<file path="config.mk">
export PLATFORM = ihp-sg13g2
export DESIGN_NAME = adquisicion_temp_flat
export DESIGN_NICKNAME = d
export VERILOG_FILES = /design/src/rtl/temp_pkg.sv /design/src/rtl/adquisicion_temp_if.sv /design/src/rtl/sincronizador_2ff.sv /design/src/rtl/adquisicion_temp.sv /design/src/flat_wrapper.sv
export SDC_FILE = /design/constraint.sdc
export NUM_CORES = 1
export LEC_CHECK = 0
export BUFFER_PORTS_ARGS = -buffer_cell sg13g2_buf_2
export CAP_MARGIN = 25
export CORE_AREA = 20 20 120 123
export DETAILED_ROUTE_END_ITERATION = 7
export DIE_AREA = 0 0 140 143
export PLACE_DENSITY_LB_ADDON = 0.2
export SLEW_MARGIN = 20
export SYNTH_ARGS = -nofsm -noshare
export SYNTH_HDL_FRONTEND = slang
export SYNTH_SLANG_ARGS = --single-unit
</file>
<file path="constraint.sdc">
create_clock -name clk -period 2.2 [get_ports clk]
set_input_delay 0 -clock clk [delete_from_list [all_inputs] [get_ports clk]]
set_output_delay 0 -clock clk [all_outputs]
set_load 0.01 [all_outputs]
</file>
<file path="src/rtl/temp_pkg.sv">
// Shared constants and state encoding for the temperature acquisition path.
// The downstream register stage also takes its reset temperature from here.
package temp_pkg;

    localparam int TEMP_W  = 11;
    localparam int FRAME_W = 16;

    localparam logic signed [TEMP_W-1:0] TEMP_MIN   = -11'sd400;
    localparam logic signed [TEMP_W-1:0] TEMP_MAX   = 11'sd850;
    localparam logic signed [TEMP_W-1:0] TEMP_RESET = 11'sd220;

    typedef enum logic [2:0] {
        IDLE,
        CS_SETUP,
        SHIFT,
        CS_HOLD,
        CHECK
    } estado_t;

    function automatic logic en_rango(input logic signed [TEMP_W-1:0] v);
        return (v >= TEMP_MIN) && (v <= TEMP_MAX);
    endfunction

endpackage

</file>
<file path="src/rtl/adquisicion_temp_if.sv">
// Signal bundle between the acquisition front-end, the SPI sensor and the
// temperature register stage.
interface adquisicion_temp_if;
    import temp_pkg::*;

    logic                     en;
    logic                     miso;
    logic                     sclk;
    logic                     cs_n;
    logic signed [TEMP_W-1:0] temp_salida;
    logic                     temp_valida;
    logic                     error_rango;

    modport master (
        input  en,
        input  miso,
        output sclk,
        output cs_n,
        output temp_salida,
        output temp_valida,
        output error_rango
    );

    modport slave (
        output en,
        output miso,
        input  sclk,
        input  cs_n,
        input  temp_salida,
        input  temp_valida,
        input  error_rango
    );

endinterface

</file>
<file path="src/rtl/sincronizador_2ff.sv">
// Generic 1-bit two-flop synchronizer for signals arriving from another clock domain.
module sincronizador_2ff (
    input  logic clk,
    input  logic arst_n,
    input  logic d,
    output logic q
);

    logic meta;

    always_ff @(posedge clk or negedge arst_n) begin
        if (!arst_n) begin
            meta <= 1'b0;
            q    <= 1'b0;
        end else begin
            meta <= d;
            q    <= meta;
        end
    end

endmodule

</file>
<file path="src/rtl/adquisicion_temp.sv">
// Periodic SPI read of a 16-bit temperature frame, range check and registered
// sample with a one-cycle valid strobe. CLK_DIV must be at least 4.
module adquisicion_temp
    import temp_pkg::*;
#(
    parameter int CLK_DIV       = 4,
    parameter int SAMPLE_PERIOD = 1000
) (
    input  logic               clk,
    input  logic               arst_n,
    adquisicion_temp_if.master bus
);

    localparam int DIV_W   = $clog2(CLK_DIV);
    localparam int TIMER_W = (SAMPLE_PERIOD > 1) ? $clog2(SAMPLE_PERIOD) : 1;

    localparam logic [DIV_W-1:0]   DIV_LAST   = DIV_W'(CLK_DIV - 1);
    localparam logic [TIMER_W-1:0] TIMER_LAST = TIMER_W'(SAMPLE_PERIOD - 1);
    localparam logic [3:0]         BIT_LAST   = 4'd15;

    estado_t                  estado, estado_d;
    logic [TIMER_W-1:0]       timer, timer_d;
    logic [DIV_W-1:0]         div_cnt, div_d;
    logic [3:0]               bit_cnt, bit_d;
    logic                     sclk_q, sclk_d;
    logic                     cs_n_q, cs_n_d;
    logic [FRAME_W-1:0]       shift_q, shift_d;
    logic signed [TEMP_W-1:0] temp_q, temp_d;
    logic                     valida_q, valida_d;
    logic                     error_q, error_d;

    logic                     miso_s;
    logic                     div_fin;
    logic signed [TEMP_W-1:0] v;

    sincronizador_2ff u_sync_miso (
        .clk    (clk),
        .arst_n (arst_n),
        .d      (bus.miso),
        .q      (miso_s)
    );

    assign div_fin = (div_cnt == DIV_LAST);
    assign v       = shift_q[FRAME_W-1 -: TEMP_W];

    always_ff @(posedge clk or negedge arst_n) begin
        if (!arst_n) begin
            estado   <= IDLE;
            timer    <= '0;
            div_cnt  <= '0;
            bit_cnt  <= '0;
            sclk_q   <= 1'b0;
            cs_n_q   <= 1'b1;
            shift_q  <= '0;
            temp_q   <= TEMP_RESET;
            valida_q <= 1'b0;
            error_q  <= 1'b0;
        end else begin
            estado   <= estado_d;
            timer    <= timer_d;
            div_cnt  <= div_d;
            bit_cnt  <= bit_d;
            sclk_q   <= sclk_d;
            cs_n_q   <= cs_n_d;
            shift_q  <= shift_d;
            temp_q   <= temp_d;
            valida_q <= valida_d;
            error_q  <= error_d;
        end
    end

    always_comb begin
        estado_d = estado;
        timer_d  = timer;
        div_d    = div_cnt;
        bit_d    = bit_cnt;
        sclk_d   = sclk_q;
        cs_n_d   = cs_n_q;
        shift_d  = shift_q;
        temp_d   = temp_q;
        valida_d = 1'b0;
        error_d  = error_q;

        case (estado)
            IDLE: begin
                if (!bus.en) begin
                    timer_d = '0;
                end else if (timer == TIMER_LAST) begin
                    estado_d = CS_SETUP;
                    cs_n_d   = 1'b0;
                    timer_d  = '0;
                    div_d    = '0;
                end else begin
                    timer_d = timer + 1'b1;
                end
            end

            CS_SETUP: begin
                if (div_fin) begin
                    estado_d = SHIFT;
                    div_d    = '0;
                    bit_d    = '0;
                end else begin
                    div_d = div_cnt + 1'b1;
                end
            end

            // Each phase lasts CLK_DIV cycles; data is captured at the end of the high phase,
            // by which time the bit launched on the previous falling edge has crossed the synchronizer.
            SHIFT: begin
                if (div_fin) begin
                    div_d  = '0;
                    sclk_d = ~sclk_q;
                    if (sclk_q) begin
                        shift_d = {shift_q[FRAME_W-2:0], miso_s};
                        if (bit_cnt == BIT_LAST) begin
                            estado_d = CS_HOLD;
                            cs_n_d   = 1'b1;
                        end else begin
                            bit_d = bit_cnt + 1'b1;
                        end
                    end
                end else begin
                    div_d = div_cnt + 1'b1;
                end
            end

            CS_HOLD: begin
                if (div_fin) begin
                    estado_d = CHECK;
                    div_d    = '0;
                end else begin
                    div_d = div_cnt + 1'b1;
                end
            end

            CHECK: begin
                estado_d = IDLE;
                timer_d  = '0;
                if (en_rango(v)) begin
                    temp_d   = v;
                    valida_d = 1'b1;
                    error_d  = 1'b0;
                end else begin
                    error_d = 1'b1;
                end
            end

            default: begin
                estado_d = IDLE;
            end
        endcase
    end

    assign bus.sclk        = sclk_q;
    assign bus.cs_n        = cs_n_q;
    assign bus.temp_salida = temp_q;
    assign bus.temp_valida = valida_q;
    assign bus.error_rango = error_q;

endmodule

</file>
<file path="src/flat_wrapper.sv">
// flat-port wrapper written by rule: the top's interface ports become plain ports
module adquisicion_temp_flat import temp_pkg::*;
#(
    parameter int CLK_DIV       = 4,
    parameter int SAMPLE_PERIOD = 1000
)
  (clk, arst_n, bus_en, bus_miso, bus_sclk, bus_cs_n, bus_temp_salida, bus_temp_valida, bus_error_rango);
  adquisicion_temp_if bus_i ();
  input  logic clk;
  input  logic arst_n;
  input wire logic [$bits(bus_i.en)-1:0] bus_en;
  input wire logic [$bits(bus_i.miso)-1:0] bus_miso;
  output wire logic [$bits(bus_i.sclk)-1:0] bus_sclk;
  output wire logic [$bits(bus_i.cs_n)-1:0] bus_cs_n;
  output wire logic [$bits(bus_i.temp_salida)-1:0] bus_temp_salida;
  output wire logic [$bits(bus_i.temp_valida)-1:0] bus_temp_valida;
  output wire logic [$bits(bus_i.error_rango)-1:0] bus_error_rango;
  assign bus_i.en = bus_en;
  assign bus_i.miso = bus_miso;
  assign bus_sclk = bus_i.sclk;
  assign bus_cs_n = bus_i.cs_n;
  assign bus_temp_salida = bus_i.temp_salida;
  assign bus_temp_valida = bus_i.temp_valida;
  assign bus_error_rango = bus_i.error_rango;
  adquisicion_temp #(.CLK_DIV(CLK_DIV), .SAMPLE_PERIOD(SAMPLE_PERIOD)) u_core (.clk(clk), .arst_n(arst_n), .bus(bus_i));
endmodule
</file>
==> results of run 1 <==
[routing by layer]
metal	vias to the layer above	track usage [%]	wire length, µm
Metal5	-	0	0
Metal4	0	0	54
Metal3	11	7.29	2810
Metal2	714	10.6	3030
Metal1	899	-	-
[cell usage after synthesis (3+ instances only)]
cell type and n:
dfrbpq_1 52, mux2_1 21, nor2_1 21, nand2_1 18, o21ai_1 17, inv_1 15
a21oi_1 12, nand3_1 9, a22oi_1 7, and2_1 7, nand2b_1 5, nand4_1 5
nor3_1 5, nand3b_1 4, xnor2_1 4, buf_2 3, xor2_1 3
[stage by stage]
stage          area (µm²)  hold WS [ns]  setup slack [ns]
2_1_floorplan        4350        0.0322              1.09
3_3_place_gp         4490        0.0914             0.866
3_5_place_dp         4490        0.0921             0.867
4_1_cts              4690         0.199             0.842
5_1_grt              4690         0.197             0.691
6_report             4690         0.197             0.838
[cells in the final DEF (no fill, tap or decap), types with 2 or more instances in the layout]
cell / synthesis / layout
nand3b_1: 4 / 4
buf_1: 2 / 15
inv_1: 15 / 19
dfrbpq_1: 52 / 52
and2_1: 7 / 7
a22oi_1: 7 / 7
nand2b_1: 5 / 5
buf_4: 1 / 9
mux2_1: 21 / 21
nand2_1: 18 / 18
nor2_1: 21 / 21
buf_2: 3 / 18
nand3_1: 9 / 9
and4_1: 2 / 2
nor3_1: 5 / 5
o21ai_1: 17 / 17
a21oi_1: 12 / 12
nor4_1: 2 / 2
dlygate4sd3_1: 0 / 3
xor2_1: 3 / 3
xnor2_1: 4 / 4
nand4_1: 5 / 5
[worst max-delay path, stage by stage (launching register included)]
cell and delay, ns:
dfrbpq_1 0.22, nor2_2 0.08, buf_1 0.18, nand3_1 0.12, o21ai_1 0.18, nand2_2 0.13
buf_1 0.17, mux2_1 0.16
[worst paths after layout]
check	startpoint	to
worst max-delay path	u_core.estado[0]	u_core.bus.temp_salida[0]
worst max register to register	u_core.estado[0]	u_core.bus.temp_salida[0]
worst min register to register	u_core.u_sync_miso.meta	u_core.u_sync_miso.q
worst min-delay path	u_core.u_sync_miso.meta	u_core.u_sync_miso.q
max in group asynchronous	arst_n	u_core.shift_q[1]
min in group asynchronous	arst_n	u_core.bit_cnt[2]
[kinds of logic after synthesis]
family,count (synthesis),share of synthesized area [%]
AOI/OAI and AO/OA,37,8.14
xor gates and xnor gates,7,2.34
buffers and inverters,23,4.76
DFF,52,58.6
muxes,21,8.77
and+or+nand+nor,85,17.4
[registers in the layout (all words and copies together), names as in the netlist]
| name | flops |
|---|---|
| u_core.shift_q | 16 |
| u_core.bus.temp_salida | 11 |
| u_core.timer | 10 |
| u_core.bit_cnt | 4 |
| u_core.estado | 3 |
| u_core.div_cnt | 2 |
| u_core.bus.cs_n | 1 |
| u_core.bus.error_rango | 1 |
| u_core.bus.sclk | 1 |
| u_core.bus.temp_valida | 1 |
| u_core.u_sync_miso.meta | 1 |
| u_core.u_sync_miso.q | 1 |
[repair_timing]
| item | in CTS | in global routing |
|---|---|---|
| hold buffers | 3 | 0 |
| setup buffers | 0 | 0 |
| endpoints found under the hold margin | 6 | 0 |
[where the power goes]
part           internal (µW)  switching [µW]
Combinational           11.6            15.9
Sequential              1260            6.04
Clock                    156             196
Total                   1430             218
[final cells by class]
type                    instances  area [µm²]  share of cell area, %
clock buffers                   9         131                   2.78
inverters                      15        81.6                   1.74
clock inverters                 4        21.8                  0.464
repair buffers                 36         321                   6.84
multi-input cells             150        1590                   33.9
flip-flops and latches         52        2550                   54.3
==> impl_metrics.toml, run 1 <==
[timing]
setup_repair_after_global_routing_missed_its_margin = "no"
max_freq_mhz = 734
setup-violations-final = 0
fin_worst_skew_ns = 0.00464
worst-slew-pin-transition_ns = 0.383
min_period_ns = 1.36
number_of_max_fanout_violations_in_the_final_report = 0
final.setup.tns_ns = 0
maxSlewHeadroom_pct = 84.7
finalCritPeriodShare_pct = 61.9
hold_viol = 0
report.final.slew_viol_count = 0

[floorplan]
die-height_um = 143
initial_core_util_pct = 44.3
num_io_pins = 19
floorplan.rows = 26
coreArea_mm2 = 0.00981
dieWidth_um = 140
die-area_mm2 = 0.0200
number_of_tap_cells_inserted = 0

[placement]
placement.io_buffers = 18
routabilityCongestion = 0.468
placed_cells_incl_taps = 250
place_hpwl_um = 4360

[cts]
clock_pin_slew_worst_setup_and_hold_paths_ns = 0.05
cts_buffers = 9
tritoncts_clock_tree = "built"
root_buffer_cell = "buf_4"
cts.sinks = 52
cts.path.max_buffers = 2
worstSkewPairLatency_ns = 0.23
post_cts.resized_instances = 0
number_of_levels_in_the_clock_h_tree = 3

[global_route]
grt_start_max_net_pins = 9
antenna_found_initial = 0
grt_first_pass_wirelength_um = 9770
globalRoute.totalOverflow = 0
grt_util_all_layers_pct = 4.36
grt_pass1_vias = 1700

[detailed_routing]
wl_per_cell_um = 22.2
ant_nets = 0
routed_wirelength_um = 5900
vias_per_cell = 6.11
drt_pre_antenna_iters = 4
dr_total_vias = 1624
drcViolationCount = 0
initialDrtViolationCount = 40

[critical_path]
worstPathMaxFanout = 8
worst_ep_arrival_time_ns = 1.48
critPathCaptureType = "flop"
crit_path_start_kind = "flop"
worstPathRequired_ns = 2.32
r2r_cells = 7
setup.reg_to_reg.worst_slack_ns = 0.84
worstSetupPathType = "flop to flop"

[synth]
netlist-cell-type-count = 31
synth.top_cells.by_area = "dfrbpq_1 59%, mux2_1 8.8%, o21ai_1 3.5%, nor2_1 3.5%, nand2_1 3.0%"
synth_fp_nets = 229
avgSynthCellArea_um2 = 19.3
yosys_register_bits = 52
synth_cells = 225
yosys.area.top_type_share_pct = 58.6
synth-warning-count = 1
syn_area_mm2 = 0.00435
synth_flop_cell = "dfrbpq_1"
ys_seq_area_share_pct = 58.6
synth_top_area_cell = "dfrbpq_1"

[pwr]
p_leak_uw = 0.343
power.total_uw = 1650
total_power_per_unit_cell_area_mw_per_mm2 = 351
vdd.ir_drop.worst_mv = 5.18

[finish]
postLayoutCoreUtil_pct = 47.8
antenna_cells = 0
nNetsFinal = 268
finalNonFillerCells = 266
fill_cells = 557
area_growth_syn_to_layout_pct = 8.02
post_route_cells_drive_above_1_share_pct = 11.7

[min_path]
timing.hold.worst.class = "flop to flop"
hold_depth = 0

[flow_run]
number_of_max_capacitance_violations_reported = 0

[run_status]
status = "complete, no violations"
Note: power is estimated with default switching activity, not from simulation.
==> run 2, diff against run 1 <==
Clock period 2.2 ns to 1.1 ns, I/O delays scaled along.
==> run 2 against run 1 <==
- sequential cell count stayed put
- via count rose by 4.4%
- die area unchanged
- routed wire length increased by 6.5%
- sequential power rose by 99%
- largest power group unchanged
==> impl_metrics.toml, run 2 (same netlist as run 1, synthesis figures left out) <==
[detailed_routing]
metal3RoutedLength_um = 3010
dr.max_layer_used = "Metal4"
drt_pre_antenna_iters = 4
wl_per_cell_um = 21.9
dr_total_vias = 1696
initialDrtViolationCount = 39
drcViolationCount = 0
metal2_length_um = 3230
detailroute.wirelength.metal4_um = 45
routed_wirelength_um = 6280
ant_nets = 0
vias_per_cell = 5.91

[placement]
placement.io_buffers = 18
routabilityCongestion = 0.477
place_hpwl_um = 4750
dpl_worst_slack_ns = 0.0260

[global_route]
grt_start_max_net_pins = 9
grt_pass1_vias = 1748
globalRoute.totalOverflow = 0
antenna_found_initial = 0
grt_util_all_layers_pct = 4.56
grt_first_pass_wirelength_um = 10100

[finish]
area_growth_syn_to_layout_pct = 13.7
final_cell_mix = "48 x dfrbpq_1, 28 x buf_1, 22 x buf_2, 21 x mux2_1, 20 x nor2_1"
most_flops_register = "u_core.shift_q"
largest_register_ff_count = 16
nNetsFinal = 289
post_route_cells_drive_above_1_share_pct = 17.1
antenna_cells = 0
postLayoutCoreUtil_pct = 50.4
layout_commonest_cell = "dfrbpq_1"

[pwr]
power.total_uw = 3310
total_power_per_unit_cell_area_mw_per_mm2 = 670
power_frac_clock_pct = 21.5
p_leak_uw = 0.328
comb_power_share_pct = 2.0
vdd.ir_drop.worst_mv = 5.52
internal-power_uw = 2860
seq_power_share_pct = 76.5
switching_portion_of_total_power_pct = 13.4
netSwitchingPower_uw = 444

[cts]
cts.sinks = 52
cts.path.max_buffers = 2
worstSkewPairLatency_ns = 0.23
number_of_levels_in_the_clock_h_tree = 3
root_buffer_cell = "buf_4"
cts_buffers = 9
tritoncts_clock_tree = "built"
clock_pin_slew_worst_setup_and_hold_paths_ns = 0.05

[critical_path]
reg2reg_to = "u_core.timer[8]"
critical_path.reg2reg.startpoint = "u_core.timer[1]"
crit_path_start_kind = "flop"
critical-path-slowest-cell = "dfrbpq_1"
critPathBufInv = 0
critPathCaptureType = "flop"
worstPathCellList = "and4_1 > and3_2 > nand4_1 > xor2_1 > nor2_1"
timing.critical_path.depth = 5
worstPathRequired_ns = 1.21
worstPathMaxFanout = 5
worst_ep_arrival_time_ns = 1.15
worstSetupPathType = "flop to flop"
cpPeakStageDelay_ns = 0.22
r2r_cells = 5
crit_family = "simple AND/OR/NAND/NOR gates"
setup.reg_to_reg.worst_slack_ns = 0.06

[timing]
setup-violations-final = 0
timing.hold.ws_ns = 0.0302
max_freq_mhz = 965
report.final.slew_viol_count = 0
maxSlewHeadroom_pct = 90.9
fin_worst_skew_ns = 0.00471
finalCritPeriodShare_pct = 94.2
final.setup.worst_slack_ns = 0.0636
worst-slew-pin-transition_ns = 0.228
number_of_max_fanout_violations_in_the_final_report = 0
min_period_ns = 1.04
hold_viol = 0
final.setup.tns_ns = 0

[floorplan]
floorplan.rows = 26
num_io_pins = 19
initial_core_util_pct = 44.3
coreArea_mm2 = 0.00981
number_of_tap_cells_inserted = 0
die-height_um = 143
dieWidth_um = 140
die-area_mm2 = 0.0200

[flow_run]
number_of_max_capacitance_violations_reported = 0

[run_status]
status = "complete, no violations"

[min_path]
timing.hold.worst.class = "input port to asynchronous set/reset pin"
run 2: how the worst max path moves through the flow:
stage,slack (ns),start,endpoint
floorplan,0.0008,u_core.estado[1],u_core.bus.temp_salida[0]
global placement,0.05,u_core.shift_q[11],u_core.bus.temp_salida[7]
detailed placement,0.03,u_core.timer[7],u_core.div_cnt[1]
CTS,0.002,u_core.timer[7],u_core.div_cnt[1]
global route,-0.01,u_core.timer[7],u_core.div_cnt[1]
finish,0.06,u_core.timer[1],u_core.timer[8]
run 2: cell type report:
cell class              count  area [µm²]
multi-input cells         150        1620
clock inverters             4        21.8
inverters                  15        81.6
repair buffers             57         535
flip-flops and latches     52        2550
fillers                   558        4870
clock buffers               9         131
run 2: power groups by stage:
stage	combinational, µW	sequential (µW)	clock [µW]
global placement	63.3	2560	0
floorplan	14.9	2570	0
finish	66.7	2530	711
detailed placement	64.1	2560	0
global route	74.4	2530	806
CTS	68.4	2530	743
run 2: what timing repair did:
| item | CTS | global route |
|---|---|---|
| setup buffers | 0 | 3 |
| hold buffers | 2 | 0 |
| hold endpoints to repair | 3 | 0 |
| resized for setup | 0 | 10 |
| setup endpoints to repair | 0 | 18 |
run 2: metal layers:
metal,vias up,global-route usage (%)
Metal1,943,-
Metal5,-,0
Metal3,10,7.38
Metal4,0,0
Metal2,743,11.4
run 2: per-stage QoR:
stage / area, µm² / std cells
floorplan: 4350 / 225
global placement: 4700 / 269
detailed placement: 4700 / 269
CTS: 4890 / 284
global route: 4940 / 287
finish: 4940 / 287
